==> src/rtl/move_controller_if.sv <==
// Mouse/board-side signal bundle for the move controller.
interface move_controller_if;
    logic        click;
    logic [5:0]  click_pos;
    logic [3:0]  query_code;
    logic [63:0] possible_moves;
    logic        white_win;
    logic        black_win;
    logic [5:0]  query_pos;
    logic [5:0]  figure_position;
    logic        pick_piece;
    logic        place_piece;
    logic        turn;
    logic        selected;
    logic [5:0]  sel_pos;
    logic        illegal;
    logic        game_over;
    logic [9:0]  move_count;
    logic        timeout;

    // Environment side: mouse decoder, board and move generator.
    modport master (
        output click, click_pos, query_code, possible_moves, white_win, black_win,
        input  query_pos, figure_position, pick_piece, place_piece, turn, selected,
        input  sel_pos, illegal, game_over, move_count, timeout
    );

    // Controller side.
    modport slave (
        input  click, click_pos, query_code, possible_moves, white_win, black_win,
        output query_pos, figure_position, pick_piece, place_piece, turn, selected,
        output sel_pos, illegal, game_over, move_count, timeout
    );
endinterface

==> src/rtl/move_controller.sv <==
// Turn/move sequencer: turns square clicks into pick/place pulses, enforces
// colour alternation and legal destinations, and stops at game over.
// Optional per-turn time limit enabled by defining TURN_TIMER_EN.
module move_controller #(
    parameter int unsigned SETTLE_CYC = 2
`ifdef TURN_TIMER_EN
    ,
    // Nominal limit of 6e9 cycles does not fit the 32-bit counter; clamp to its maximum.
    parameter logic [31:0] TURN_CYC = 32'hFFFF_FFFF
`endif
) (
    input  logic             clk,
    input  logic             rst_n,
    move_controller_if.slave bus
);

    localparam int unsigned POS_W = 6;
    localparam int unsigned CNT_W = 10;
    localparam int unsigned SET_W = 4;
    localparam logic [SET_W-1:0] SETTLE_LAST = SET_W'(SETTLE_CYC - 1);
    localparam logic [CNT_W-1:0] CNT_MAX     = '1;

    typedef enum logic [2:0] {
        ST_IDLE   = 3'd0,
        ST_LOOKUP = 3'd1,
        ST_CHECK  = 3'd2,
        ST_SETTLE = 3'd3,
        ST_HELD   = 3'd4,
        ST_OVER   = 3'd5
    } state_t;

    state_t             r_state, w_state_nxt;
    logic [POS_W-1:0]   r_pos, w_pos_nxt;
    logic [POS_W-1:0]   r_query_pos, w_query_pos_nxt;
    logic [POS_W-1:0]   r_fig_pos, w_fig_pos_nxt;
    logic [POS_W-1:0]   r_sel_pos, w_sel_pos_nxt;
    logic               r_pick, w_pick_nxt;
    logic               r_place, w_place_nxt;
    logic               r_turn, w_turn_nxt;
    logic               r_selected, w_selected_nxt;
    logic               r_illegal, w_illegal_nxt;
    logic               r_game_over, w_game_over_nxt;
    logic [CNT_W-1:0]   r_move_count, w_move_count_nxt;
    logic [SET_W-1:0]   r_settle_cnt, w_settle_cnt_nxt;

    logic               w_win;
    logic               w_expire;
    logic               w_own;
    logic               w_stop;
    logic               w_hit_sel;
    logic               w_legal_dst;

    assign w_win       = bus.white_win | bus.black_win;
    assign w_stop      = (r_state != ST_OVER) && (w_win || w_expire);
    assign w_hit_sel   = (bus.click_pos == r_sel_pos);
    assign w_legal_dst = bus.possible_moves[bus.click_pos];

    // Side-to-move ownership: white codes 1..6, black codes 7..12.
    assign w_own = r_turn ? ((bus.query_code >= 4'd7) && (bus.query_code <= 4'd12))
                          : ((bus.query_code >= 4'd1) && (bus.query_code <= 4'd6));

`ifdef TURN_TIMER_EN
    logic [31:0] r_turn_cnt;
    logic        r_timeout;

    assign w_expire = (r_state != ST_OVER) && (r_turn_cnt == (TURN_CYC - 32'd1));

    // Per-turn cycle counter, restarted whenever the side to move changes.
    always_ff @(posedge clk or negedge rst_n) begin
        if (!rst_n) begin
            r_turn_cnt <= '0;
            r_timeout  <= 1'b0;
        end else begin
            if (w_turn_nxt != r_turn) begin
                r_turn_cnt <= '0;
            end else if (r_state != ST_OVER) begin
                r_turn_cnt <= r_turn_cnt + 32'd1;
            end
            if (w_expire) begin
                r_timeout <= 1'b1;
            end
        end
    end

    assign bus.timeout = r_timeout;
`else
    assign w_expire    = 1'b0;
    assign bus.timeout = 1'b0;
`endif

    // State register.
    always_ff @(posedge clk or negedge rst_n) begin
        if (!rst_n) begin
            r_state <= ST_IDLE;
        end else begin
            r_state <= w_state_nxt;
        end
    end

    // Next-state logic; a win or timeout overrides any click.
    always_comb begin
        w_state_nxt = r_state;
        if (w_stop) begin
            w_state_nxt = ST_OVER;
        end else begin
            case (r_state)
                ST_IDLE:   if (bus.click) w_state_nxt = ST_LOOKUP;
                ST_LOOKUP: w_state_nxt = ST_CHECK;
                ST_CHECK:  w_state_nxt = w_own ? ST_SETTLE : ST_IDLE;
                ST_SETTLE: if (r_settle_cnt == SETTLE_LAST) w_state_nxt = ST_HELD;
                ST_HELD:   if (bus.click && (w_hit_sel || w_legal_dst)) w_state_nxt = ST_IDLE;
                ST_OVER:   w_state_nxt = ST_OVER;
                default:   w_state_nxt = ST_IDLE;
            endcase
        end
    end

    // Output logic: next values of all registered outputs.
    always_comb begin
        w_pick_nxt       = 1'b0;
        w_place_nxt      = 1'b0;
        w_illegal_nxt    = 1'b0;
        w_pos_nxt        = r_pos;
        w_query_pos_nxt  = r_query_pos;
        w_fig_pos_nxt    = r_fig_pos;
        w_sel_pos_nxt    = r_sel_pos;
        w_turn_nxt       = r_turn;
        w_selected_nxt   = r_selected;
        w_game_over_nxt  = r_game_over;
        w_move_count_nxt = r_move_count;
        w_settle_cnt_nxt = r_settle_cnt;
        if (w_stop) begin
            w_game_over_nxt = 1'b1;
            // Timeout with a piece in hand puts it back; a win leaves it as is.
            if (!w_win && r_selected) begin
                w_place_nxt    = 1'b1;
                w_fig_pos_nxt  = r_sel_pos;
                w_selected_nxt = 1'b0;
            end
        end else begin
            case (r_state)
                ST_IDLE: begin
                    if (bus.click) begin
                        w_query_pos_nxt = bus.click_pos;
                        w_pos_nxt       = bus.click_pos;
                    end
                end
                ST_CHECK: begin
                    if (w_own) begin
                        w_pick_nxt       = 1'b1;
                        w_fig_pos_nxt    = r_pos;
                        w_sel_pos_nxt    = r_pos;
                        w_selected_nxt   = 1'b1;
                        w_settle_cnt_nxt = '0;
                    end else begin
                        w_illegal_nxt = 1'b1;
                    end
                end
                ST_SETTLE: begin
                    w_settle_cnt_nxt = r_settle_cnt + SET_W'(1);
                end
                ST_HELD: begin
                    if (bus.click) begin
                        if (w_hit_sel) begin
                            w_place_nxt    = 1'b1;
                            w_fig_pos_nxt  = r_sel_pos;
                            w_selected_nxt = 1'b0;
                        end else if (w_legal_dst) begin
                            w_place_nxt    = 1'b1;
                            w_fig_pos_nxt  = bus.click_pos;
                            w_selected_nxt = 1'b0;
                            w_turn_nxt     = ~r_turn;
                            if (r_move_count != CNT_MAX) begin
                                w_move_count_nxt = r_move_count + CNT_W'(1);
                            end
                        end else begin
                            w_illegal_nxt = 1'b1;
                        end
                    end
                end
                default: begin
                end
            endcase
        end
    end

    // Output and datapath registers.
    always_ff @(posedge clk or negedge rst_n) begin
        if (!rst_n) begin
            r_pos        <= '0;
            r_query_pos  <= '0;
            r_fig_pos    <= '0;
            r_sel_pos    <= '0;
            r_pick       <= 1'b0;
            r_place      <= 1'b0;
            r_turn       <= 1'b0;
            r_selected   <= 1'b0;
            r_illegal    <= 1'b0;
            r_game_over  <= 1'b0;
            r_move_count <= '0;
            r_settle_cnt <= '0;
        end else begin
            r_pos        <= w_pos_nxt;
            r_query_pos  <= w_query_pos_nxt;
            r_fig_pos    <= w_fig_pos_nxt;
            r_sel_pos    <= w_sel_pos_nxt;
            r_pick       <= w_pick_nxt;
            r_place      <= w_place_nxt;
            r_turn       <= w_turn_nxt;
            r_selected   <= w_selected_nxt;
            r_illegal    <= w_illegal_nxt;
            r_game_over  <= w_game_over_nxt;
            r_move_count <= w_move_count_nxt;
            r_settle_cnt <= w_settle_cnt_nxt;
        end
    end

    assign bus.query_pos       = r_query_pos;
    assign bus.figure_position = r_fig_pos;
    assign bus.pick_piece      = r_pick;
    assign bus.place_piece     = r_place;
    assign bus.turn            = r_turn;
    assign bus.selected        = r_selected;
    assign bus.sel_pos         = r_sel_pos;
    assign bus.illegal         = r_illegal;
    assign bus.game_over       = r_game_over;
    assign bus.move_count      = r_move_count;

endmodule
==> src/flat_wrapper.sv <==
// flat-port wrapper written by rule: the top's interface ports become plain ports
module move_controller_flat 
#(
    parameter int unsigned SETTLE_CYC = 2

)
  (clk, rst_n, bus_click, bus_click_pos, bus_query_code, bus_possible_moves, bus_white_win, bus_black_win, bus_query_pos, bus_figure_position, bus_pick_piece, bus_place_piece, bus_turn, bus_selected, bus_sel_pos, bus_illegal, bus_game_over, bus_move_count, bus_timeout);
  move_controller_if bus_i ();
  input  logic clk;
  input  logic rst_n;
  input wire logic [$bits(bus_i.click)-1:0] bus_click;
  input wire logic [$bits(bus_i.click_pos)-1:0] bus_click_pos;
  input wire logic [$bits(bus_i.query_code)-1:0] bus_query_code;
  input wire logic [$bits(bus_i.possible_moves)-1:0] bus_possible_moves;
  input wire logic [$bits(bus_i.white_win)-1:0] bus_white_win;
  input wire logic [$bits(bus_i.black_win)-1:0] bus_black_win;
  output wire logic [$bits(bus_i.query_pos)-1:0] bus_query_pos;
  output wire logic [$bits(bus_i.figure_position)-1:0] bus_figure_position;
  output wire logic [$bits(bus_i.pick_piece)-1:0] bus_pick_piece;
  output wire logic [$bits(bus_i.place_piece)-1:0] bus_place_piece;
  output wire logic [$bits(bus_i.turn)-1:0] bus_turn;
  output wire logic [$bits(bus_i.selected)-1:0] bus_selected;
  output wire logic [$bits(bus_i.sel_pos)-1:0] bus_sel_pos;
  output wire logic [$bits(bus_i.illegal)-1:0] bus_illegal;
  output wire logic [$bits(bus_i.game_over)-1:0] bus_game_over;
  output wire logic [$bits(bus_i.move_count)-1:0] bus_move_count;
  output wire logic [$bits(bus_i.timeout)-1:0] bus_timeout;
  assign bus_i.click = bus_click;
  assign bus_i.click_pos = bus_click_pos;
  assign bus_i.query_code = bus_query_code;
  assign bus_i.possible_moves = bus_possible_moves;
  assign bus_i.white_win = bus_white_win;
  assign bus_i.black_win = bus_black_win;
  assign bus_query_pos = bus_i.query_pos;
  assign bus_figure_position = bus_i.figure_position;
  assign bus_pick_piece = bus_i.pick_piece;
  assign bus_place_piece = bus_i.place_piece;
  assign bus_turn = bus_i.turn;
  assign bus_selected = bus_i.selected;
  assign bus_sel_pos = bus_i.sel_pos;
  assign bus_illegal = bus_i.illegal;
  assign bus_game_over = bus_i.game_over;
  assign bus_move_count = bus_i.move_count;
  assign bus_timeout = bus_i.timeout;
  move_controller #(.SETTLE_CYC(SETTLE_CYC)) u_core (.clk(clk), .rst_n(rst_n), .bus(bus_i));
endmodule
==> config.mk <==
export PLATFORM = asap7
export DESIGN_NAME = move_controller_flat
export DESIGN_NICKNAME = d
export VERILOG_FILES = /design/src/rtl/move_controller_if.sv /design/src/rtl/move_controller.sv /design/src/flat_wrapper.sv
export SDC_FILE = /design/constraint.sdc
export NUM_CORES = 1
export LEC_CHECK = 0
export ABC_CLOCK_PERIOD_IN_PS = 710
export BUFFER_PORTS_ARGS = -buffer_cell BUFx4_ASAP7_75t_R
export CAP_MARGIN = 20
export CORE_MARGIN = 2.5
export CORE_UTILIZATION = 39
export CORNER = WC
export CTS_CLUSTER_DIAMETER = 40
export CTS_CLUSTER_SIZE = 8
export DETAILED_ROUTE_END_ITERATION = 8
export SETUP_SLACK_MARGIN = 5.0
export SYNTH_ARGS = -nofsm -noshare
export SYNTH_HDL_FRONTEND = slang
export SYNTH_SLANG_ARGS = --single-unit
==> constraint.sdc <==
# times in ps, capacitances in fF
create_clock -name clk -period 710 [get_ports clk]
set_input_delay 35.5 -clock clk [delete_from_list [all_inputs] [get_ports clk]]
set_output_delay 35.5 -clock clk [all_outputs]
set_load 1 [all_outputs]
==> qor.yml, run 1 <==
die:
  top_level_ports: 114
  die_w_um: 15.8
  initial_utilization_pct: 40.3
  die-area_um2: 251
  die_h_um: 15.8
  core-area_um2: 114
  rows: 39
drt:
  dr_total_vias: 3814
  vias_per_cell: 6.44
  drtIter0Drc: 145
  drt_first_pass_iters: 4
  wl_um: 1260
  drc: 0
  antenna_left: 0
  wire_per_inst_um: 2.14
power_and_ir_drop:
  clkPwrFrac_pct: 28.6
  sw_frac_of_total_pct: 31.9
  p_leak_uw: 0.683
  intPower_uw: 77.4
  finalPower_uw: 115
  vdd.ir_drop.worst_mv: 0.910
  seqPwrFrac_pct: 37.6
  powerDensity_nw_per_um2: 1900
  comb_power_share_pct: 33.8
  p_sw_uw: 36.6
sta:
  post-route-period-util_pct: 78.2
  tns_ps: 0
  hold_viol: 10
  slew_viol_final: 0
  finClkSkew_ps: 6.04
  slew_headroom_pct: 39.8
  period_minus_slack_ps: 555
  setup_viol_count_final: 0
  rsz0062_at_grt: "false"
  hold_slack_ps: -2.61
  clock.fmax_ghz: 1.80
  tightest_slew_ps: 193
grt:
  grt_pass1_wl_um: 1920
  grt_pass1_vias: 3699
  grt.total_usage_pct: 6.03
  grt_max_degree: 42
  grt_overflow: 0
layout:
  layout.nets: 592
  antenna_cells: 0
  drive_gt1_share_pct: 38.7
  syn_to_final_growth_pct: 31.5
  final_util_pct: 53.0
synthesis:
  yosys_warnings: 1
  ys_seq_elements: 41
  synthCells: 371
  syn_avg_cell_area_um2: 0.124
  synth_cell_types: 37
  synth_top_area_share_pct: 33.9
  seq_area_frac_synth_pct: 33.9
  yosys.area.top_type: "DFFASRHQNx1"
  synth.area.top_cells: "DFFASRHQNx1 (34%), NAND2x1 (10%), OA211x2 (6.6%), INVx1 (6.4%), AO21x1 (4.6%)"
  netlist_area_um2: 45.9
placement:
  dp_hpwl_um: 1060
  port_buffers: 112
  place.gp.congestion: 0.546
clock_network:
  cts_tree: "built"
  cts_buffers: 5
  htreeDepth: 2
  clock_path_buffers: 2
  clockRootBuffer: "BUFx4"
  clock_latency_ps: 83
  numClockSinks: 41
  post_cts_resized: 0
  clk_pin_slew_worst_paths_ps: 39
worst_hold_path:
  min-delay-path-class: "in -> async"
critical_path:
  start_kind: "flip-flop"
  crit_arrival_ps: 607
  critPathMaxFanout: 10
  cp-end-kind: "flip-flop"
  cp_data_required_time_ps: 762
  critPathKind: "reg -> reg"
job:
  cap_violations: 0
run_status:
  violations: "negative hold slack"
  outcome: "finished with violations"
-- final cells by class --
| type | count | area [µm²] |
|---|---|---|
| flip-flops and latches | 41 | 15.5 |
| repair buffers | 116 | 11.7 |
| clock buffers | 6 | 0.685 |
| fillers | 681 | 53.4 |
| inverters | 69 | 3.06 |
| well taps | 78 | 2.27 |
| multi-input cells | 238 | 25.0 |
| tie cells | 42 | 1.84 |
| clock inverters | 2 | 0.160 |
-- placed cells by master, fill, tap and decap left out, types with 2 or more instances in the layout --
cell         instances
OR2x2                3
AO31x2               2
OR4x1                6
OR3x1               19
NOR2x1              14
INVx3                2
BUFx2                3
OAI21x1              6
TIEHIx1             41
AND3x1              14
XNOR2x2             11
AO32x1               3
AO221x1              7
OA21x2               7
XNOR2x1              4
DFFASRHQNx1         41
AO33x2               6
NAND2x1             54
INVx1               67
OA211x2             26
BUFx4              117
AND2x2              16
AND4x1               2
OR5x1                6
AO21x1              24
OAI22x1              2
-- path summary, 6_finish.rpt --
| check | from | endpoint | slack, ps | cells past startpoint |
|---|---|---|---|---|
| setup / recovery | u_core.r_state[1] | u_core.bus.move_count[8] | 155 | 8 |
| hold / removal | rst_n | u_core.bus.move_count[5] | -3 | 2 |
| setup reg to reg | u_core.r_state[1] | u_core.bus.move_count[8] | 155 | 8 |
| hold reg to reg | u_core.bus.selected | u_core.bus.selected | 85 | 1 |
| max in group asynchronous | rst_n | u_core.r_state[2] | 664 | 2 |
| min in group clk | bus_click_pos[3] | u_core.r_pos[3] | 3 | 2 |
-- critical path: stages (launching register included) --
cell and delay (ps):
DFFASRHQNx1 137, AND2x2 68, NAND2x1 52, OR2x2 56, NOR2x1 26, NAND2x1 32, AO211x2 63, OR5x1 53
XNOR2x1 35
-- per-stage QoR --
| stage | cell area [µm²] | hold slack, ps | std cells | setup WS [ps] |
|---|---|---|---|---|
| global route | 60.3 | 1.20 | 592 | 134 |
| detailed placement | 59.3 | 74.9 | 582 | 93.4 |
| floorplan | 47.6 | 7.25 | 411 | 194 |
| CTS | 60.3 | 0.00944 | 592 | 159 |
| global placement | 59.3 | 75.7 | 582 | 101 |
| finish | 60.3 | -2.61 | 592 | 155 |
-- registers in the layout, indices dropped and copies added (netlist names) --
register	flops
u_core.bus.figure_position	6
u_core.bus.game_over	1
u_core.bus.illegal	1
u_core.bus.move_count	10
u_core.bus.pick_piece	1
u_core.bus.place_piece	1
u_core.bus.sel_pos	6
u_core.bus.selected	1
u_core.bus.turn	1
u_core.r_pos	6
u_core.r_settle_cnt	4
u_core.r_state	3
-- cell usage after synthesis (all sizes together) --
master,n
INV,69
NAND2,54
DFFASRHQN,41
OA211,26
AO21,24
BUF,21
OR3,19
AND2,16
XNOR2,15
AND3,14
NOR2,14
AO221,7
OA21,7
AO33,6
OAI21,6
OR4,6
OR5,6
AO32,3
OR2,3
AND4,2
AO31,2
OAI22,2
AO211,1
AO22,1
AOI22,1
NAND3,1
NOR3,1
OA33,1
TIEHI,1
TIELO,1
-- layer usage --
layer / vias to the layer above / wire length, µm / global-route usage, %
M1: 1487 / - / -
M2: 2011 / 418 / 11.6
M6: 0 / 0 / 0
M4: 70 / 182 / 3.87
M5: 0 / 129 / 4.08
M7: - / 0 / 0
M3: 246 / 533 / 10.5
-- what timing repair did --
item / 4_1_cts / 5_1_grt
endpoints found under the hold margin: 42 / 0
setup buffers: 0 / 0
hold buffers: 2 / 0
-- power groups by stage --
stage,Sequential (µW),Clock (µW),Combinational [µW]
floorplan,43.9,0,22.5
global placement,44.3,0,38.8
detailed placement,44.3,0,39.0
CTS,43.1,33.7,39.2
global route,43.4,35.0,41.1
finish,43.1,32.8,38.8
-- cell families after synthesis --
kind of cell	share of synthesized area, %
simple gates	26.9
buf+inv	11.4
compound gates	22.3
flops	33.9
xor+xnor	5.37
other cells	0.191
(Power assumes the default switching activity.)
==> inputs of run 2 (changes only) <==
ABC_CLOCK_PERIOD_IN_PS = 450   (was 710)
PLACE_DENSITY = 0.67   (was default)
clock period = 450 ps   (was 710 ps; I/O delays follow)
==> qor.yml, run 2 (same netlist as run 1, synthesis figures left out) <==
die:
  rows: 39  # unchanged
  initial_utilization_pct: 40.3  # unchanged
  die-area_um2: 251  # unchanged
  die_h_um: 15.8  # unchanged
  die_w_um: 15.8  # unchanged
  top_level_ports: 114  # unchanged
  core-area_um2: 114  # unchanged
power_and_ir_drop:
  seqPwrFrac_pct: 36.2  # -1.4 points
  comb_power_share_pct: 36.7  # +2.9 points
  sw_frac_of_total_pct: 30.9  # -1.0 points
  p_leak_uw: 0.780  # +14%
  intPower_uw: 127  # +64%
  clkPwrFrac_pct: 27.2  # -1.4 points
  vdd.ir_drop.worst_mv: 1.50  # +64%
  p_sw_uw: 57.2  # +56%
  powerDensity_nw_per_um2: 2840  # +49%
sta:
  slew_headroom_pct: 65.0  # +25 points
  setup_viol_count_final: 13  # +13
  setup_slack_ps: -10.5  # -165 ps
  tightest_slew_ps: 112  # -80.4 ps
  post-route-period-util_pct: 102  # +24 points
  period_minus_slack_ps: 461  # -94.6 ps
  rsz0062_at_grt: "true"
  clock.fmax_ghz: 2.17  # +21%
  slew_viol_final: 0  # unchanged
  finClkSkew_ps: 4.53  # -1.51 ps
  hold_slack_ps: 4.05  # +6.66 ps
  hold_viol: 0  # -10
run_status:
  outcome: "finished with violations"
  violations: "negative setup slack"
clock_network:
  cts_tree: "built"
  cts_buffers: 5  # unchanged
  htreeDepth: 2  # unchanged
  clockRootBuffer: "BUFx4"
  clock_path_buffers: 2  # unchanged
  numClockSinks: 41  # unchanged
  clk_pin_slew_worst_paths_ps: 35  # -4 ps
  clock_latency_ps: 81  # -2 ps
drt:
  antenna_left: 0  # unchanged
  vias_per_cell: 6.29  # -2.3%
  drt_first_pass_iters: 4  # unchanged
  drtIter0Drc: 92  # -37%
  wl_um: 1290  # +2.2%
  dr_total_vias: 4065  # +6.6%
  drc: 0  # unchanged
  wire_per_inst_um: 2.00  # -6.3%
placement:
  post-place-ws_ps: -79.7  # -173 ps
  place.gp.congestion: 0.543  # -0.62%
  port_buffers: 112  # unchanged
  placed_cells: 630  # +8.2%
  dp_hpwl_um: 1100  # +4.3%
critical_path:
  critPathBufInv: 0  # unchanged
  critPathKind: "reg -> reg"
  critPathMaxStageDelay_ps: 95  # -42 ps
  reg2reg_depth: 7  # -1
  slowest_stage: "DFFASRHQNx1"
  start_kind: "flip-flop"
  crit_arrival_ps: 513  # -94 ps
  cp_data_required_time_ps: 503  # -259 ps
  cp-end-kind: "flip-flop"
  critPathMaxFanout: 5  # -5
  crit_family: "simple AND/OR/NAND/NOR gates"
  cp.depth: 7  # -1
  cp_cell_sequence: "XNOR2x2 -> OR4x1 -> OR3x1 -> NAND2x1 -> AO211x2 -> OR5x1 -> XNOR2x1"
layout:
  final_util_pct: 57.3  # +4.3 points
  drive_gt1_share_pct: 45.1  # +6.4 points
  syn_to_final_growth_pct: 42.1
  fin_cells: 646  # +9.1%
  largest_reg_flops: 10  # unchanged
  layout.nets: 647  # +9.3%
  antenna_cells: 0  # unchanged
  final_common_cell: "BUFx4"
  mostFrequentLayoutCells: "BUFx4 (117), INVx1 (66), NAND2x1 (53)"
grt:
  grt_max_degree: 42  # unchanged
  grt_overflow: 0  # unchanged
  grt.total_usage_pct: 6.17  # +0.14 points
  grt_pass1_vias: 4013  # +8.5%
  grt_pass1_wl_um: 1980  # +2.9%
worst_hold_path:
  min-delay-path-class: "in -> reg"
  min_delay_path_depth: 3
job:
  cap_violations: 0  # unchanged
[run 2: stage by stage]
stage / TNS [ps] / total power [µW] / cell area, µm²
2_1_floorplan: -254 / 105 / 47.9
3_3_place_gp: -1291 / 135 / 63.4
3_5_place_dp: -1398 / 136 / 63.4
4_1_cts: -52.0 / 187 / 65.1
5_1_grt: -211 / 193 / 65.1
6_report: -60.0 / 185 / 65.1
[run 2: tightest hold or removal path: stages]
cell and delay, ps:
BUFx4 28, NOR2x1 22, AO32x1 39
[run 2: per-layer routing]
metal / track usage [%] / vias up / wire, µm
M1: - / 1598 / -
M2: 11.3 / 2104 / 411
M3: 11.9 / 285 / 589
M4: 3.27 / 78 / 162
M5: 3.99 / 0 / 128
M6: 0 / 0 / 0
M7: 0 / - / 0
[run 2: cell type report]
class                   count  area, µm²
well taps                  78       2.27
repair buffers            170       16.2
clock inverters             1     0.0729
fillers                   651       48.6
multi-input cells         239       25.4
clock buffers               6      0.714
inverters                  69       3.12
tie cells                  42       1.84
flip-flops and latches     41       15.5
[run 2: what timing repair did]
item,4_1_cts,5_1_grt
pin swaps,9,4
endpoints found under the hold margin,44,0
hold buffers,6,0
setup buffers,2,0
cloned,1,0
endpoints found under the setup margin,15,21
[run 2: final timing paths]
check | start | end | slack [ps]
min | bus_black_win | u_core.bus.illegal | 4
min reg2reg | u_core.bus.selected | u_core.bus.selected | 82
max in group asynchronous | rst_n | u_core.r_pos[1] | 392
min in group asynchronous | rst_n | u_core.bus.move_count[6] | 13
max reg2reg | u_core.bus.sel_pos[3] | u_core.bus.move_count[8] | -11
max | u_core.bus.sel_pos[3] | u_core.bus.move_count[8] | -11
[run 2: power by group through the flow]
| stage | registers, µW | clock network (µW) | logic [µW] |
|---|---|---|---|
| after global routing | 67.1 | 54.0 | 71.6 |
| after detailed placement | 68.7 | 0 | 66.9 |
| after global placement | 68.6 | 0 | 66.3 |
| after floorplan | 69.3 | 0 | 35.7 |
| after CTS | 66.9 | 51.3 | 68.3 |
| final | 66.9 | 50.2 | 67.8 |
==> inputs of run 3 (changes only) <==
CORE_ASPECT_RATIO = 0.75   (was default)
==> qor.yml, run 3 (same netlist as run 1, synthesis figures left out) <==
clock_network:
  numClockSinks: 41  # unchanged
  cts_tree: "built"
  cts_buffers: 5  # unchanged
  clock_path_buffers: 2  # unchanged
  htreeDepth: 2  # unchanged
  clk_pin_slew_worst_paths_ps: 34  # about the same
  clock_latency_ps: 80  # about the same
  clockRootBuffer: "BUFx4"
layout:
  n_fill_cell: 664  # +2.0%
  syn_to_final_growth_pct: 42.4
  layout.nets: 652  # +0.77%
  mostFrequentLayoutCells: "BUFx4 (117), INVx1 (66), BUFx2 (56)"
  final_util_pct: 57.0  # -0.28 points
  drive_gt1_share_pct: 45.9  # +0.83 points
  largest_reg_flops: 10  # unchanged
  fin_cells: 641  # -0.77%
  antenna_cells: 0  # unchanged
  final_common_cell: "BUFx4"
die:
  die-area_um2: 252  # +0.44%
  initial_utilization_pct: 40.0  # -0.28 points
  die_h_um: 14.4  # -9.2%
  top_level_ports: 114  # unchanged
  core-area_um2: 115  # +0.69%
  die_w_um: 17.5  # +11%
  rows: 34  # -13%
sta:
  finClkSkew_ps: 4.83  # +0.308 ps
  slew_viol_final: 0  # unchanged
  setup_viol_count_final: 8  # -5
  slew_headroom_pct: 66.8  # +1.8 points
  period_minus_slack_ps: 454  # -6.39 ps
  clock.fmax_ghz: 2.20  # +1.4%
  tightest_slew_ps: 106  # -5.80 ps
  setup_slack_ps: -4.16  # +6.39 ps
  hold_viol: 0  # unchanged
  post-route-period-util_pct: 101  # -1.4 points
  rsz0062_at_grt: "true"
drt:
  m4_length_um: 178  # +9.9%
  drc: 0  # unchanged
  vias_per_cell: 6.56  # +4.3%
  drt_first_pass_iters: 4  # unchanged
  dr_total_vias: 4207  # +3.5%
  route.m3.wl_um: 549  # -6.8%
  wl_m2_um: 464  # +13%
  antenna_left: 0  # unchanged
  wl_um: 1310  # +1.5%
  drtIter0Drc: 70  # -24%
  wire_per_inst_um: 2.05  # +2.3%
power_and_ir_drop:
  finalPower_uw: 184  # -0.65%
  intPower_uw: 127  # -0.28%
  vdd.ir_drop.worst_mv: 1.24  # -17%
  p_sw_uw: 56.3  # -1.5%
  powerDensity_nw_per_um2: 2820  # -0.85%
  comb_power_share_pct: 37.0  # +0.3 points
  sw_frac_of_total_pct: 30.6  # -0.26 points
  clkPwrFrac_pct: 26.6  # -0.6 points
  p_leak_uw: 0.787  # +0.85%
  seqPwrFrac_pct: 36.4  # +0.2 points
worst_hold_path:
  min-delay-path-class: "in -> reg"
critical_path:
  cp_data_required_time_ps: 503  # about the same
  start_kind: "flip-flop"
  cp-end-kind: "flip-flop"
  critPathMaxFanout: 7  # +2
  critPathMaxStageDelay_ps: 94  # about the same
  cp_cell_sequence: "XNOR2x2 -> OR4x1 -> OR3x1 -> BUFx2 -> AO31x2 -> NAND2x2 -> AO221x1"
  crit_arrival_ps: 507  # -6 ps
  slowest_stage: "DFFASRHQNx1"
  critPathKind: "reg -> reg"
job:
  cap_violations: 0  # unchanged
placement:
  post-place-ws_ps: -90.2  # -10.4 ps
  place.gp.congestion: 0.563  # +3.7%
  placed_cells: 619  # -1.7%
  dp_hpwl_um: 1090  # -0.51%
  port_buffers: 112  # unchanged
grt:
  grt_overflow: 0  # unchanged
  grt_pass1_vias: 3994  # -0.47%
  grt_max_degree: 42  # unchanged
  grt.total_usage_pct: 6.18  # +0.015 points
  grt_pass1_wl_um: 2010  # +1.6%
run_status:
  outcome: "finished with violations"
  violations: "negative setup slack"
==> run 3: power groups by stage <==
| stage | combinational [µW] | sequential (µW) | clock [µW] |
|---|---|---|---|
| 6_report | 68.0 | 66.9 | 48.9 |
| 5_1_grt | 71.7 | 67.1 | 52.6 |
| 4_1_cts | 68.4 | 66.9 | 49.8 |
| 3_5_place_dp | 67.0 | 68.6 | 0 |
| 3_3_place_gp | 66.4 | 68.6 | 0 |
| 2_1_floorplan | 35.7 | 69.3 | 0 |
==> run 3: worst max-delay path, delay by kind of cell (launching register included) <==
family | cells | cell delay [ps]
AND/OR/NAND/NOR | 3 | 144
flip-flops | 1 | 94
AO/OA/AOI/OAI | 2 | 86
XOR/XNOR | 1 | 60
buffers and inverters | 1 | 41
==> run 3: through the flow <==
stage / cell area [µm²] / setup TNS, ps / hold slack (ps)
after global routing: 65.3 / -167 / 4.19
after global placement: 62.9 / -1338 / 61.7
final: 65.3 / -26.2 / 8.02
after CTS: 64.9 / -70.7 / 4.99
after floorplan: 47.9 / -254 / -5.75
after detailed placement: 62.9 / -1513 / 62.3
==> run 3: repair_timing <==
item,in CTS,in global routing
endpoints found under the hold margin,43,0
cloned,1,0
setup buffers,5,4
endpoints found under the setup margin,15,21
hold buffers,5,0
pin swaps,13,9
==> run 3: area by class of cell <==
cell class / instances / area [µm²] / area share, %
Multi-Input combinational cell: 239 / 25.5 / 39.0
Timing Repair Buffer: 175 / 16.5 / 25.4
Sequential cell: 41 / 15.5 / 23.8
Inverter: 69 / 3.12 / 4.78
Tap cell: 68 / 1.98 / 3.04
Tie cell: 42 / 1.84 / 2.81
Clock buffer: 7 / 0.758 / 1.16
==> run 3: worst paths after layout <==
| check | from | endpoint | slack [ps] | cells past startpoint |
|---|---|---|---|---|
| worst max-delay path | u_core.bus.sel_pos[1] | u_core.bus.figure_position[1] | -4 | 7 |
| worst min-delay path | bus_black_win | u_core.bus.illegal | 8 | 3 |
| worst max register to register | u_core.bus.sel_pos[1] | u_core.bus.figure_position[1] | -4 | 7 |
| worst min register to register | u_core.bus.selected | u_core.bus.selected | 83 | 1 |
| max in group asynchronous | rst_n | u_core.bus.move_count[2] | 392 | 4 |
| min in group asynchronous | rst_n | u_core.r_settle_cnt[3] | 16 | 4 |
==> run 3: per-layer routing <==
layer / GRT usage (%) / share of wire, % / vias to the layer above
M1: - / - / 1608
M2: 12.9 / 35 / 2220
M3: 10.8 / 42 / 300
M4: 3.21 / 14 / 79
M5: 3.70 / 9.2 / 0
M6: 0 / 0 / 0
M7: 0 / 0 / -
